--- src/rtl/bcd_clock_counter.sv ---
// rtl/bcd_clock_counter.sv - prescaled BCD HH:MM:SS clock with 24h/12h modes and set inputs
// Prescaler wrap advances one second; manual increments take priority over a coinciding wrap.
module bcd_clock_counter #(
   parameter int CLK_HZ  = 12000000,
   parameter int TICK_HZ = 1,
   parameter int HOUR_24 = 1
) (
   input  logic       hwclk,
   input  logic       rst,
   input  logic       run,
   input  logic       inc_min,
   input  logic       inc_hour,
   output logic       tick,
   output logic [3:0] sec_ones,
   output logic [2:0] sec_tens,
   output logic [3:0] min_ones,
   output logic [2:0] min_tens,
   output logic [3:0] hr_ones,
   output logic [1:0] hr_tens,
   output logic       pm,
   output logic       day_pulse
);

   localparam int DIV = CLK_HZ / TICK_HZ;
   localparam int PW  = $clog2(DIV);
   localparam logic [PW-1:0] PRESC_MAX   = PW'(DIV - 1);
   localparam logic [1:0]    HR_TENS_RST = (HOUR_24 != 0) ? 2'd0 : 2'd1;
   localparam logic [3:0]    HR_ONES_RST = (HOUR_24 != 0) ? 4'd0 : 4'd2;

   logic [PW-1:0] presc_q, presc_d;
   logic          tick_q, tick_d;
   logic          day_q, day_d;
   logic          pm_q, pm_d;
   logic [3:0]    sec_ones_q, sec_ones_d;
   logic [2:0]    sec_tens_q, sec_tens_d;
   logic [3:0]    min_ones_q, min_ones_d;
   logic [2:0]    min_tens_q, min_tens_d;
   logic [3:0]    hr_ones_q, hr_ones_d;
   logic [1:0]    hr_tens_q, hr_tens_d;

   logic wrap, advance, sec_carry, min_step, min_carry, hour_step;

   always_comb begin
      wrap       = run && (presc_q == PRESC_MAX);
      advance    = wrap && !inc_min && !inc_hour;
      presc_d    = (!run || inc_min || wrap) ? '0 : presc_q + 1'b1;
      tick_d     = advance;
      day_d      = 1'b0;
      pm_d       = pm_q;
      sec_ones_d = sec_ones_q;
      sec_tens_d = sec_tens_q;
      min_ones_d = min_ones_q;
      min_tens_d = min_tens_q;
      hr_ones_d  = hr_ones_q;
      hr_tens_d  = hr_tens_q;

      sec_carry = advance && (sec_ones_q == 4'd9) && (sec_tens_q == 3'd5);
      if (inc_min) begin
         sec_ones_d = 4'd0;
         sec_tens_d = 3'd0;
      end else if (advance) begin
         if (sec_ones_q == 4'd9) begin
            sec_ones_d = 4'd0;
            sec_tens_d = (sec_tens_q == 3'd5) ? 3'd0 : sec_tens_q + 3'd1;
         end else begin
            sec_ones_d = sec_ones_q + 4'd1;
         end
      end

      // inc_min wraps minutes without touching hours; only a seconds carry propagates
      min_step  = inc_min || sec_carry;
      min_carry = sec_carry && (min_ones_q == 4'd9) && (min_tens_q == 3'd5);
      if (min_step) begin
         if (min_ones_q == 4'd9) begin
            min_ones_d = 4'd0;
            min_tens_d = (min_tens_q == 3'd5) ? 3'd0 : min_tens_q + 3'd1;
         end else begin
            min_ones_d = min_ones_q + 4'd1;
         end
      end

      hour_step = inc_hour || min_carry;
      if (hour_step) begin
         if (HOUR_24 != 0) begin
            if (hr_tens_q == 2'd2 && hr_ones_q == 4'd3) begin
               hr_tens_d = 2'd0;
               hr_ones_d = 4'd0;
               day_d     = min_carry;
            end else if (hr_ones_q == 4'd9) begin
               hr_tens_d = hr_tens_q + 2'd1;
               hr_ones_d = 4'd0;
            end else begin
               hr_ones_d = hr_ones_q + 4'd1;
            end
         end else begin
            if (hr_tens_q == 2'd1 && hr_ones_q == 4'd2) begin
               hr_tens_d = 2'd0;
               hr_ones_d = 4'd1;
            end else if (hr_tens_q == 2'd1 && hr_ones_q == 4'd1) begin
               // 11 -> 12 flips am/pm; the pm -> am flip by carry ends the day
               hr_ones_d = 4'd2;
               pm_d      = !pm_q;
               day_d     = min_carry && pm_q;
            end else if (hr_ones_q == 4'd9) begin
               hr_tens_d = 2'd1;
               hr_ones_d = 4'd0;
            end else begin
               hr_ones_d = hr_ones_q + 4'd1;
            end
         end
      end
   end

   always_ff @(posedge hwclk or posedge rst) begin
      if (rst) begin
         presc_q    <= '0;
         tick_q     <= 1'b0;
         day_q      <= 1'b0;
         pm_q       <= 1'b0;
         sec_ones_q <= 4'd0;
         sec_tens_q <= 3'd0;
         min_ones_q <= 4'd0;
         min_tens_q <= 3'd0;
         hr_ones_q  <= HR_ONES_RST;
         hr_tens_q  <= HR_TENS_RST;
      end else begin
         presc_q    <= presc_d;
         tick_q     <= tick_d;
         day_q      <= day_d;
         pm_q       <= pm_d;
         sec_ones_q <= sec_ones_d;
         sec_tens_q <= sec_tens_d;
         min_ones_q <= min_ones_d;
         min_tens_q <= min_tens_d;
         hr_ones_q  <= hr_ones_d;
         hr_tens_q  <= hr_tens_d;
      end
   end

   assign tick      = tick_q;
   assign day_pulse = day_q;
   assign pm        = pm_q;
   assign sec_ones  = sec_ones_q;
   assign sec_tens  = sec_tens_q;
   assign min_ones  = min_ones_q;
   assign min_tens  = min_tens_q;
   assign hr_ones   = hr_ones_q;
   assign hr_tens   = hr_tens_q;

endmodule

--- config.mk ---
export PLATFORM = asap7
export DESIGN_NAME = bcd_clock_counter
export DESIGN_NICKNAME = d
export VERILOG_FILES = /design/src/rtl/bcd_clock_counter.sv
export SDC_FILE = /design/constraint.sdc
export NUM_CORES = 1
export LEC_CHECK = 0
export BUFFER_PORTS_ARGS = -buffer_cell BUFx2_ASAP7_75t_R
export CELL_PAD_IN_SITES_DETAIL_PLACEMENT = 1
export CELL_PAD_IN_SITES_GLOBAL_PLACEMENT = 1
export CORE_ASPECT_RATIO = 0.75
export CORE_UTILIZATION = 48
export CORNER = WC
export DETAILED_ROUTE_END_ITERATION = 8
export PLACE_DENSITY = 0.93
export RECOVER_POWER = 50
export SKIP_LAST_GASP = 1
export SLEW_MARGIN = 20
export SYNTH_ARGS = -nofsm -noshare
export SYNTH_HDL_FRONTEND = slang
export SYNTH_SLANG_ARGS = --single-unit
--- constraint.sdc ---
# times in ps, capacitances in fF
create_clock -name hwclk -period 755 [get_ports hwclk]
set_input_delay 151 -clock hwclk [delete_from_list [all_inputs] [get_ports hwclk]]
set_output_delay 151 -clock hwclk [all_outputs]
set_load 0.5 [all_outputs]
==> summary.txt, run 1 <==
Routing
  • Via density: 6.74
  • Via count: 2534
  • M3 wire length: 347 um
  • Detailed Route WL: 695 um
  • Pre-Repair DR Iteration Count: 3
  • Wire length on M4: 49 um
  • Routed WL per cell: 1.85 um
  • Detailed Route Iter0 Violations: 43
  • Antenna viol nets, final: 0
  • M2 Wirelength: 282 um
  • Drt drc: 0

Synth
  • Largest family of logic cells by synthesized area: simple AND/OR/NAND/NOR gates
  • Post-synthesis adder-cell area fraction: 0%
  • FFs w/ async S/R, synth: 100%
  • Most used DFF post-synth: DFFASRHQNx1
  • Synth Register Bits: 46
  • Simple-Gate Fraction of Synth Area: 30.7%
  • Top cells by area, synth: DFFASRHQNx1, AND3x1, NAND2x1
  • Synthesized area: 36.1 um^2
  • Share of the synthesized area in the top cell type: 48.3%
  • Post-Syn Instances: 248
  • Post-Synthesis Mean Instance Area: 0.146 um^2
  • Post-synthesis sequential area ratio: 48.3%
  • Synth warn: 1
  • Xor and xnor area share after synthesis: 4.04%
  • Post-synthesis compound-gate area fraction: 11.1%
  • Post-synth cell types: 31
  • Area leader, netlist: DFFASRHQNx1

Cells and area
  • Fraction of layout cells with a size suffix above 1: 22.4%
  • N_diodes: 0
  • Layout overhead on the synthesized area: 16.2%
  • Final nets: 326
  • Finished Cell Area: 42.0 um^2
  • Commonest non-fill, non-tap cells in the layout: DFFASRHQNx1, TIEHIx1, AND3x1
  • Filler cells: 533

Outcome
  • Failing checks: slew limit
  • Outcome: finished with violations

Clock tree
  • H-tree levels: 2
  • Clock Latency Late Sink: 85 ps
  • CTS buffer count: 5
  • Hold Buf Count CTS: 0
  • CTS tree: built
  • Clock Path Buffers: 2
  • # clock sinks: 46
  • Clk root buf: BUFx2
  • Post-CTS Setup Bufs: 0
  • Worst-path clk slew: 66 ps
  • Post-CTS Resized: 0

Floorplanning
  • DIE HEIGHT: 9.51 um
  • DIE WIDTH: 12.0 um
  • Row count: 27
  • Die footprint: 114 um^2
  • Initial Util: 49.9%
  • # IOs: 28
  • Core area: 72.4 um^2

Global routing
  • Largest net degree at the start of global routing: 25
  • Number of global-route vias before repair: 2447
  • GRT Util Overall: 7.54%
  • First-pass GRT wire length: 1120 um
  • GR Overflow Total: 0

Worst setup path
  • Cells along the critical path: OR4x1 > OR4x1 > OR4x1 > OR5x1 > XNOR2x1 > AND2x4
  • Worst reg-to-reg setup slack: 154 ps
  • Critical path origin: presc_q[0]
  • Reg2reg start: presc_q[0]
  • Crit path buffers/inverters: 0
  • R2R cell count: 6
  • Slowest-stage cell, CP: DFFASRHQNx1
  • Reg-to-Reg End: presc_q[23]
  • Setup CP Type: flop to flop
  • Critical Path RT: 813 ps
  • CP Depth: 6
  • CP top delay family: simple AND/OR/NAND/NOR gates
  • Setup crit start kind: flop
  • CP max stage delay: 131 ps
  • Crit end category: flop
  • Most frequent CP cell: OR4x1
  • Worst setup endpoint: presc_q[23]
  • CP Data Arrival Time: 659 ps
  • CP Max Fanout: 8

Placed design
  • Dpl ws: 170 ps
  • Detailed placement HPWL: 520 um
  • GPL Wtd Cong: 0.559
  • Port bufs: 26
  • Placed cell area: 40.9 um^2

Pwr
  • Worst VDD drop: 0.00114 V
  • PwrDens: 3320 mW/mm^2
  • Static Leak: 396 nW

STA
  • Minimum clock period: 601 ps
  • Worst Tran Pin Value: 321 ps
  • Max-slew violations: 25
  • Total negative slack: 0 ps
  • RSZ-0062 raised after global routing: no
  • Final Hold Fails: 0
  • Tcrit/Tclk final: 79.6%
  • Clock Skew: 9.95 ps
  • Setup WS post-layout: 154 ps
  • Slew headroom: -0.264%
  • Final count of negative-setup-slack endpoints: 0
  • Fmax: 1.66 GHz

Hold path
  • Hold path depth: 2
  • HP Class: input port to flop

Job
  • MaxCap Viol Count: 0
[registers in the layout, indices dropped and copies added (netlist names), 2 cells and up]
register,flops
hr_ones,4
sec_ones,4
min_ones,4
min_tens,3
presc_q,24
sec_tens,3
hr_tens,2
[kinds of logic after synthesis]
| logic type | after synthesis |
|---|---|
| buffers and inverters | 38 |
| AND/OR/NAND/NOR | 118 |
| flip-flops | 46 |
| other | 2 |
| XOR/XNOR | 9 |
| AO/OA/AOI/OAI | 35 |
[per-stage QoR]
| step | total power [W] | cells | hold slack (ps) | utilization (%) |
|---|---|---|---|---|
| after floorplan | 0.0000949 | 293 | 88.6 | - |
| after global placement | 0.000107 | 366 | 95.3 | 56.5 |
| after detailed placement | 0.000108 | 366 | 93.8 | 56.5 |
| after CTS | 0.000139 | 374 | 74.7 | 57.6 |
| after global routing | 0.000145 | 376 | 69.6 | 57.9 |
| final | 0.000139 | 376 | 77.5 | 57.9 |
[layout make-up]
cell class / instances / area (um^2) / area share [%]
sequential: 46 / 17.4 / 41.6
multi-input combinational: 162 / 16.5 / 39.4
timing repair buffer: 29 / 2.20 / 5.25
tie: 47 / 2.06 / 4.90
tap: 54 / 1.57 / 3.75
inverter: 30 / 1.31 / 3.13
clock buffer: 7 / 0.744 / 1.77
clock inverter: 1 / 0.0875 / 0.208
[synth_stat cells, types with 2 or more instances]
library cell / n
XOR2x2: 2
OAI21x1: 4
NOR3x1: 2
NOR2x1: 9
OA211x2: 5
DFFASRHQNx1: 46
AO21x1: 11
OAI22x1: 3
AND3x1: 35
OR3x1: 10
AO22x1: 2
BUFx6f: 2
XNOR2x2: 6
AOI22x1: 2
AOI21x1: 4
BUFx2: 6
OA21x2: 3
NAND2x1: 18
OR5x1: 3
AND2x2: 9
INVx1: 30
OR4x1: 7
OR2x2: 8
AND5x1: 5
AND4x1: 10
[routing by layer]
metal | part of all wire, % | global-route usage, %
M7 | 0 | 0
M3 | 50 | 15.3
M6 | 0 | 0
M2 | 41 | 17.2
M5 | 2.3 | 1.95
M4 | 7.1 | 2.33
[report_power, final]
part / switching (W) / internal, W
Combinational: 0.0000223 / 0.0000239
Sequential: 0.0000111 / 0.0000497
Clock: 0.0000182 / 0.0000138
[worst min-delay path by stage]
stage	from	to	slack, ps
after floorplan	min_ones[3]	min_ones[3]	89
after global placement	min_ones[3]	min_ones[3]	95
after detailed placement	min_ones[3]	min_ones[3]	94
after CTS	inc_min	sec_ones[1]	75
after global routing	inc_min	sec_ones[1]	70
final	inc_min	sec_ones[1]	77
Power figures use the tool's default switching activity.
==> run 2: changes to the inputs <==
==> constraint.sdc (replaced) <==
# times in ps, capacitances in fF
create_clock -name hwclk -period 620 [get_ports hwclk]
set_input_delay 124 -clock hwclk [delete_from_list [all_inputs] [get_ports hwclk]]
set_output_delay 124 -clock hwclk [all_outputs]
set_load 0.5 [all_outputs]
==> run 2 against run 1 <==
Effect of this change: the run now ends clean; clock skew is 0.73 ps lower; first-iteration DRC count up 37%; final cell count grew 0.27%; sequential share of layout area increased by 0.16 points.
==> summary.txt, run 2 (synthesis gave the netlist of run 1 again) <==
Outcome
  • Outcome: completed

STA
  • Fmax: 1.73 GHz (+4.0%)
  • Total negative slack: 0 ps (unchanged)
  • Final Hold Fails: 0 (unchanged)
  • RSZ-0062 raised after global routing: no
  • Tcrit/Tclk final: 93.1% (+14 points)
  • Worst Tran Pin Value: 132 ps (-189 ps)
  • Final count of negative-setup-slack endpoints: 0 (unchanged)
  • Minimum clock period: 577 ps (-23.2 ps)
  • Clock Skew: 9.22 ps (-0.727 ps)
  • Max-slew violations: 0 (-100%)
  • Slew headroom: 58.7% (+59 points)

Routing
  • Via count: 2585 (+2.0%)
  • Antenna viol nets, final: 0 (unchanged)
  • Routed WL per cell: 1.91 um (+3.2%)
  • Detailed Route WL: 719 um (+3.5%)
  • Detailed Route Iter0 Violations: 59 (+37%)
  • Pre-Repair DR Iteration Count: 2 (-1)
  • Drt drc: 0 (unchanged)
  • Via density: 6.86 (+1.7%)

Global routing
  • GR Overflow Total: 0 (unchanged)
  • GRT Util Overall: 7.99% (+0.45 points)
  • Number of global-route vias before repair: 2461 (+0.57%)
  • Largest net degree at the start of global routing: 17 (-32%)
  • First-pass GRT wire length: 1190 um (+5.5%)

Worst setup path
  • Slowest-stage cell, CP: DFFASRHQNx1
  • Crit end category: flop
  • Crit path buffers/inverters: 0 (unchanged)
  • CP top delay family: simple AND/OR/NAND/NOR gates
  • Cells along the critical path: OR4x1 > OR4x1 > OR4x1 > OR5x1 > XNOR2x1 > AND2x4
  • CP Data Arrival Time: 635 ps (-24 ps)
  • Critical path origin: presc_q[0]
  • Setup crit start kind: flop
  • Setup CP Type: flop to flop
  • Most frequent CP cell: OR4x1
  • CP Max Fanout: 8 (unchanged)
  • Reg2reg start: presc_q[0]
  • CP max stage delay: 130 ps (about the same)
  • Critical Path RT: 678 ps (-136 ps)

Placed design
  • GPL Wtd Cong: 0.553 (-1.1%)
  • Port bufs: 26 (unchanged)
  • Detailed placement HPWL: 559 um (+7.5%)

Floorplanning
  • # IOs: 28 (unchanged)
  • DIE WIDTH: 12.0 um (unchanged)
  • Initial Util: 49.9% (unchanged)
  • Core area: 72.4 um^2 (unchanged)
  • DIE HEIGHT: 9.51 um (unchanged)
  • Row count: 27 (unchanged)
  • Die footprint: 114 um^2 (unchanged)

Pwr
  • PwrDens: 3930 mW/mm^2 (+18%)
  • Tot Pwr: 0.000164 W (+18%)
  • Static Leak: 390 nW (-1.3%)
  • Worst VDD drop: 0.00117 V (+2.3%)

Clock tree
  • Hold Buf Count CTS: 0 (unchanged)
  • CTS buffer count: 5 (unchanged)
  • Post-CTS Resized: 0 (unchanged)
  • Post-CTS Setup Bufs: 0 (unchanged)
  • H-tree levels: 2 (unchanged)
  • CTS tree: built
  • Clock Latency Late Sink: 84 ps (about the same)
  • Worst-path clk slew: 63 ps (-4 ps)
  • Clk root buf: BUFx2
  • Clock Path Buffers: 2 (unchanged)
  • # clock sinks: 46 (unchanged)

Cells and area
  • Commonest non-fill, non-tap cells in the layout: DFFASRHQNx1, TIEHIx1, BUFx2
  • N_diodes: 0 (unchanged)
  • Fraction of layout cells with a size suffix above 1: 22.6% (+0.24 points)
  • Max reg flops: 24 (unchanged)
  • Biggest register: presc_q
  • Final nets: 328 (+0.61%)
  • Layout overhead on the synthesized area: 15.7%

Hold path
  • Min-delay src: inc_min
  • HP Class: input port to flop

Job
  • MaxCap Viol Count: 0 (unchanged)
run 2: cell count changes in the layout (fill, tap and decap cells not counted), sizes merged:
cell / delta
BUF: +1
run 2: worst paths after layout:
path | to | slack, ps | depth (start not counted)
max in group asynchronous | sec_ones[2] | 357 | 4
hold reg to reg | min_ones[3] | 99 | 1
min in group asynchronous | presc_q[3] | 55 | 2
hold / removal | sec_ones[1] | 49 | 2
setup / recovery | presc_q[23] | 43 | 6
setup reg to reg | presc_q[23] | 43 | 6
run 2: layout make-up:
| class | instances | area [um^2] |
|---|---|---|
| Fill cell | 538 | 30.6 |
| Sequential cell | 46 | 17.4 |
| Multi-Input combinational cell | 162 | 16.5 |
| Timing Repair Buffer | 31 | 2.26 |
| Tie cell | 47 | 2.06 |
| Tap cell | 54 | 1.57 |
| Inverter | 30 | 1.31 |
| Clock buffer | 6 | 0.539 |
| Clock inverter | 1 | 0.0729 |
run 2: metal layers:
layer	track usage, %	wire length, um	share of wire, %	up-vias
M7	0	0	0	-
M6	0	0	0	0
M5	1.91	17	2.4	0
M4	2.26	52	7.2	22
M3	16.2	364	51	123
M2	18.5	284	39	1483
M1	-	-	-	957
run 2: power by group:
part | internal (W) | leakage [nW] | total [W] | switching, W
clock | 0.0000113 | 9.08 | 0.0000329 | 0.0000215
sequential | 0.0000605 | 91.6 | 0.0000747 | 0.0000140
combinational | 0.0000291 | 290 | 0.0000568 | 0.0000274
run 2: per-stage QoR:
step | util [%] | worst slack [ps] | area [um^2] | instances | hold WS [ps]
after detailed placement | 57.2 | 57.5 | 41.5 | 370 | 98.2
after global routing | 57.7 | 29.5 | 41.8 | 377 | 40.5
after floorplan | - | 48.8 | 38.1 | 293 | 88.6
after CTS | 58.1 | 44.7 | 42.1 | 377 | 40.9
after global placement | 56.7 | 68.3 | 41.1 | 368 | 95.4
final | 57.7 | 42.5 | 41.8 | 377 | 49.2
==> run 3: changes to the inputs <==
--- a/config.mk
+++ b/config.mk
@@ -8,7 +8,7 @@
 export BUFFER_PORTS_ARGS = -buffer_cell BUFx2_ASAP7_75t_R
 export CELL_PAD_IN_SITES_DETAIL_PLACEMENT = 1
 export CELL_PAD_IN_SITES_GLOBAL_PLACEMENT = 1
-export CORE_ASPECT_RATIO = 0.75
+export CORE_ASPECT_RATIO = 1.75
 export CORE_UTILIZATION = 48
 export CORNER = WC
 export DETAILED_ROUTE_END_ITERATION = 8
==> run 3 against run 2 <==
Effect of this change: the run now ends with slew limit unresolved; combinational power decreased by 1%; die area is 0.88% higher; clock-buffer cell count grew 1; clock skew shrank 3.5 ps; core utilization up 0.66 points; maximum frequency rose by 1.1%; critical path type unchanged; critical endpoint unchanged.
==> summary.txt, run 3 (synthesis gave the netlist of run 1 again) <==
Cells and area
  • Final nets: 326 (-0.61%)
  • Fraction of layout cells with a size suffix above 1: 22.4% (-0.24 points)
  • Biggest register: presc_q
  • N_diodes: 0 (unchanged)
  • Layout overhead on the synthesized area: 18.8%
  • Filler cells: 527 (-2.0%)
  • Commonest non-fill, non-tap cells in the layout: DFFASRHQNx1, TIEHIx1, AND3x1
  • Max reg flops: 24 (unchanged)

Clock tree
  • Worst-path clk slew: 38 ps (-24 ps)
  • Post-CTS Setup Bufs: 0 (unchanged)
  • Post-CTS Resized: 0 (unchanged)
  • Clock Latency Late Sink: 83 ps (about the same)
  • # clock sinks: 46 (unchanged)
  • Hold Buf Count CTS: 0 (unchanged)
  • H-tree levels: 2 (unchanged)
  • CTS tree: built
  • CTS buffer count: 5 (unchanged)
  • Clock Path Buffers: 2 (unchanged)
  • Clk root buf: BUFx4

Routing
  • Detailed Route WL: 686 um (-4.6%)
  • Via density: 6.20 (-9.6%)
  • Pre-Repair DR Iteration Count: 3 (+1)
  • Drt drc: 0 (unchanged)
  • Via count: 2517 (-2.6%)
  • Routed WL per cell: 1.69 um (-11%)
  • Antenna viol nets, final: 0 (unchanged)
  • Detailed Route Iter0 Violations: 60 (+1.7%)

Outcome
  • Failing checks: slew limit
  • Outcome: finished with violations

STA
  • Slew headroom: -38.2% (-97 points)
  • Total negative slack: 0 ps (unchanged)
  • Max-slew violations: 35 (+35)
  • Fmax: 1.75 GHz (+1.1%)
  • RSZ-0062 raised after global routing: no
  • Final count of negative-setup-slack endpoints: 0 (unchanged)
  • Minimum clock period: 571 ps (-6.05 ps)
  • Worst Tran Pin Value: 442 ps (+310 ps)
  • Final Hold Fails: 0 (unchanged)
  • Clock Skew: 5.71 ps (-3.51 ps)
  • Tcrit/Tclk final: 92.2% (-0.98 points)

Floorplanning
  • DIE HEIGHT: 13.5 um (+42%)
  • DIE WIDTH: 8.56 um (-29%)
  • Die footprint: 115 um^2 (+0.88%)
  • # IOs: 28 (unchanged)
  • Initial Util: 49.1% (-0.71 points)
  • Core area: 73.5 um^2 (+1.4%)
  • Row count: 42 (+56%)

Placed design
  • Port bufs: 26 (unchanged)
  • Detailed placement HPWL: 529 um (-5.2%)
  • GPL Wtd Cong: 0.526 (-4.8%)

Pwr
  • Tot Pwr: 0.000172 W (+4.8%)
  • Static Leak: 397 nW (+1.6%)
  • Worst VDD drop: 0.00173 V (+48%)
  • PwrDens: 4010 mW/mm^2 (+2.1%)

Hold path
  • HP Class: input port to flop

Global routing
  • GR Overflow Total: 0 (unchanged)
  • Number of global-route vias before repair: 2527 (+2.7%)
  • Largest net degree at the start of global routing: 35 (+18)
  • GRT Util Overall: 7.71% (-0.28 points)
  • First-pass GRT wire length: 1170 um (-1.1%)

Worst setup path
  • CP Data Arrival Time: 625 ps (-10 ps)
  • Crit end category: flop
  • Setup crit start kind: flop
  • CP Max Fanout: 8 (unchanged)
  • Critical Path RT: 674 ps (-4 ps)
  • Setup CP Type: flop to flop
  • Worst reg-to-reg setup slack: 49 ps (+6 ps)

Job
  • MaxCap Viol Count: 0 (unchanged)
run 3: cell types whose count changed in the layout (fill, tap and decap cells not counted):
| cell | before | now |
|---|---|---|
| BUFx2 | 36 | 28 |
| BUFx3 | 0 | 1 |
| INVx3 | 1 | 0 |
| INVx5 | 0 | 1 |
| BUFx4 | 0 | 5 |
| BUFx8 | 1 | 2 |
run 3: worst paths after layout:
check,start,end,cells past startpoint
worst max register to register,presc_q[0],presc_q[23],6
worst min-delay path,inc_min,sec_ones[1],2
worst max-delay path,presc_q[0],presc_q[23],6
worst min register to register,min_ones[3],min_ones[3],1
min in group asynchronous,rst,presc_q[4],2
max in group asynchronous,rst,min_tens[1],3
run 3: where the power goes:
part / internal, W / switching, W
clock: 0.0000207 / 0.0000215
sequential: 0.0000607 / 0.0000130
combinational: 0.0000289 / 0.0000269
total: 0.000110 / 0.0000614
run 3: routing by layer:
metal	track usage, %	wire length [um]	share of wire, %	vias to the layer above
M1	-	-	-	955
M2	14.6	230	34	1429
M3	18.4	397	58	117
M4	1.81	39	5.7	16
M5	2.28	19	2.8	0
M6	0	0	0	0
M7	0	0	0	-
run 3: critical path, stage by stage (launching register included):
cell,delay [ps]
DFFASRHQNx1,124
OR4x1,84
OR4x1,88
OR4x1,96
OR5x1,92
XNOR2x1,25
AND2x4,31
run 3: stage by stage:
| stage | setup WS (ps) | instances | area (um^2) | hold slack (ps) | util (%) |
|---|---|---|---|---|---|
| 6_report | 48.6 | 406 | 42.9 | 56.5 | 58.4 |
| 5_1_grt | 32.7 | 406 | 42.9 | 54.7 | 58.4 |
| 4_1_cts | 48.4 | 406 | 42.9 | 56.3 | 58.4 |
| 3_5_place_dp | 55.1 | 398 | 41.9 | 93.7 | 57.1 |
| 3_3_place_gp | 67.4 | 398 | 41.9 | 92.3 | 57.1 |
| 2_1_floorplan | 48.8 | 293 | 38.1 | 88.6 | - |
run 3: final cells by class:
type / instances / area (um^2) / share of cell area [%]
well taps: 84 / 2.45 / 5.71
tie cells: 47 / 2.06 / 4.79
clock inverters: 1 / 0.102 / 0.238
clock buffers: 7 / 0.860 / 2.01
multi-input cells: 162 / 16.5 / 38.6
inverters: 30 / 1.31 / 3.06
flip-flops and latches: 46 / 17.4 / 40.7
repair buffers: 29 / 2.13 / 4.96
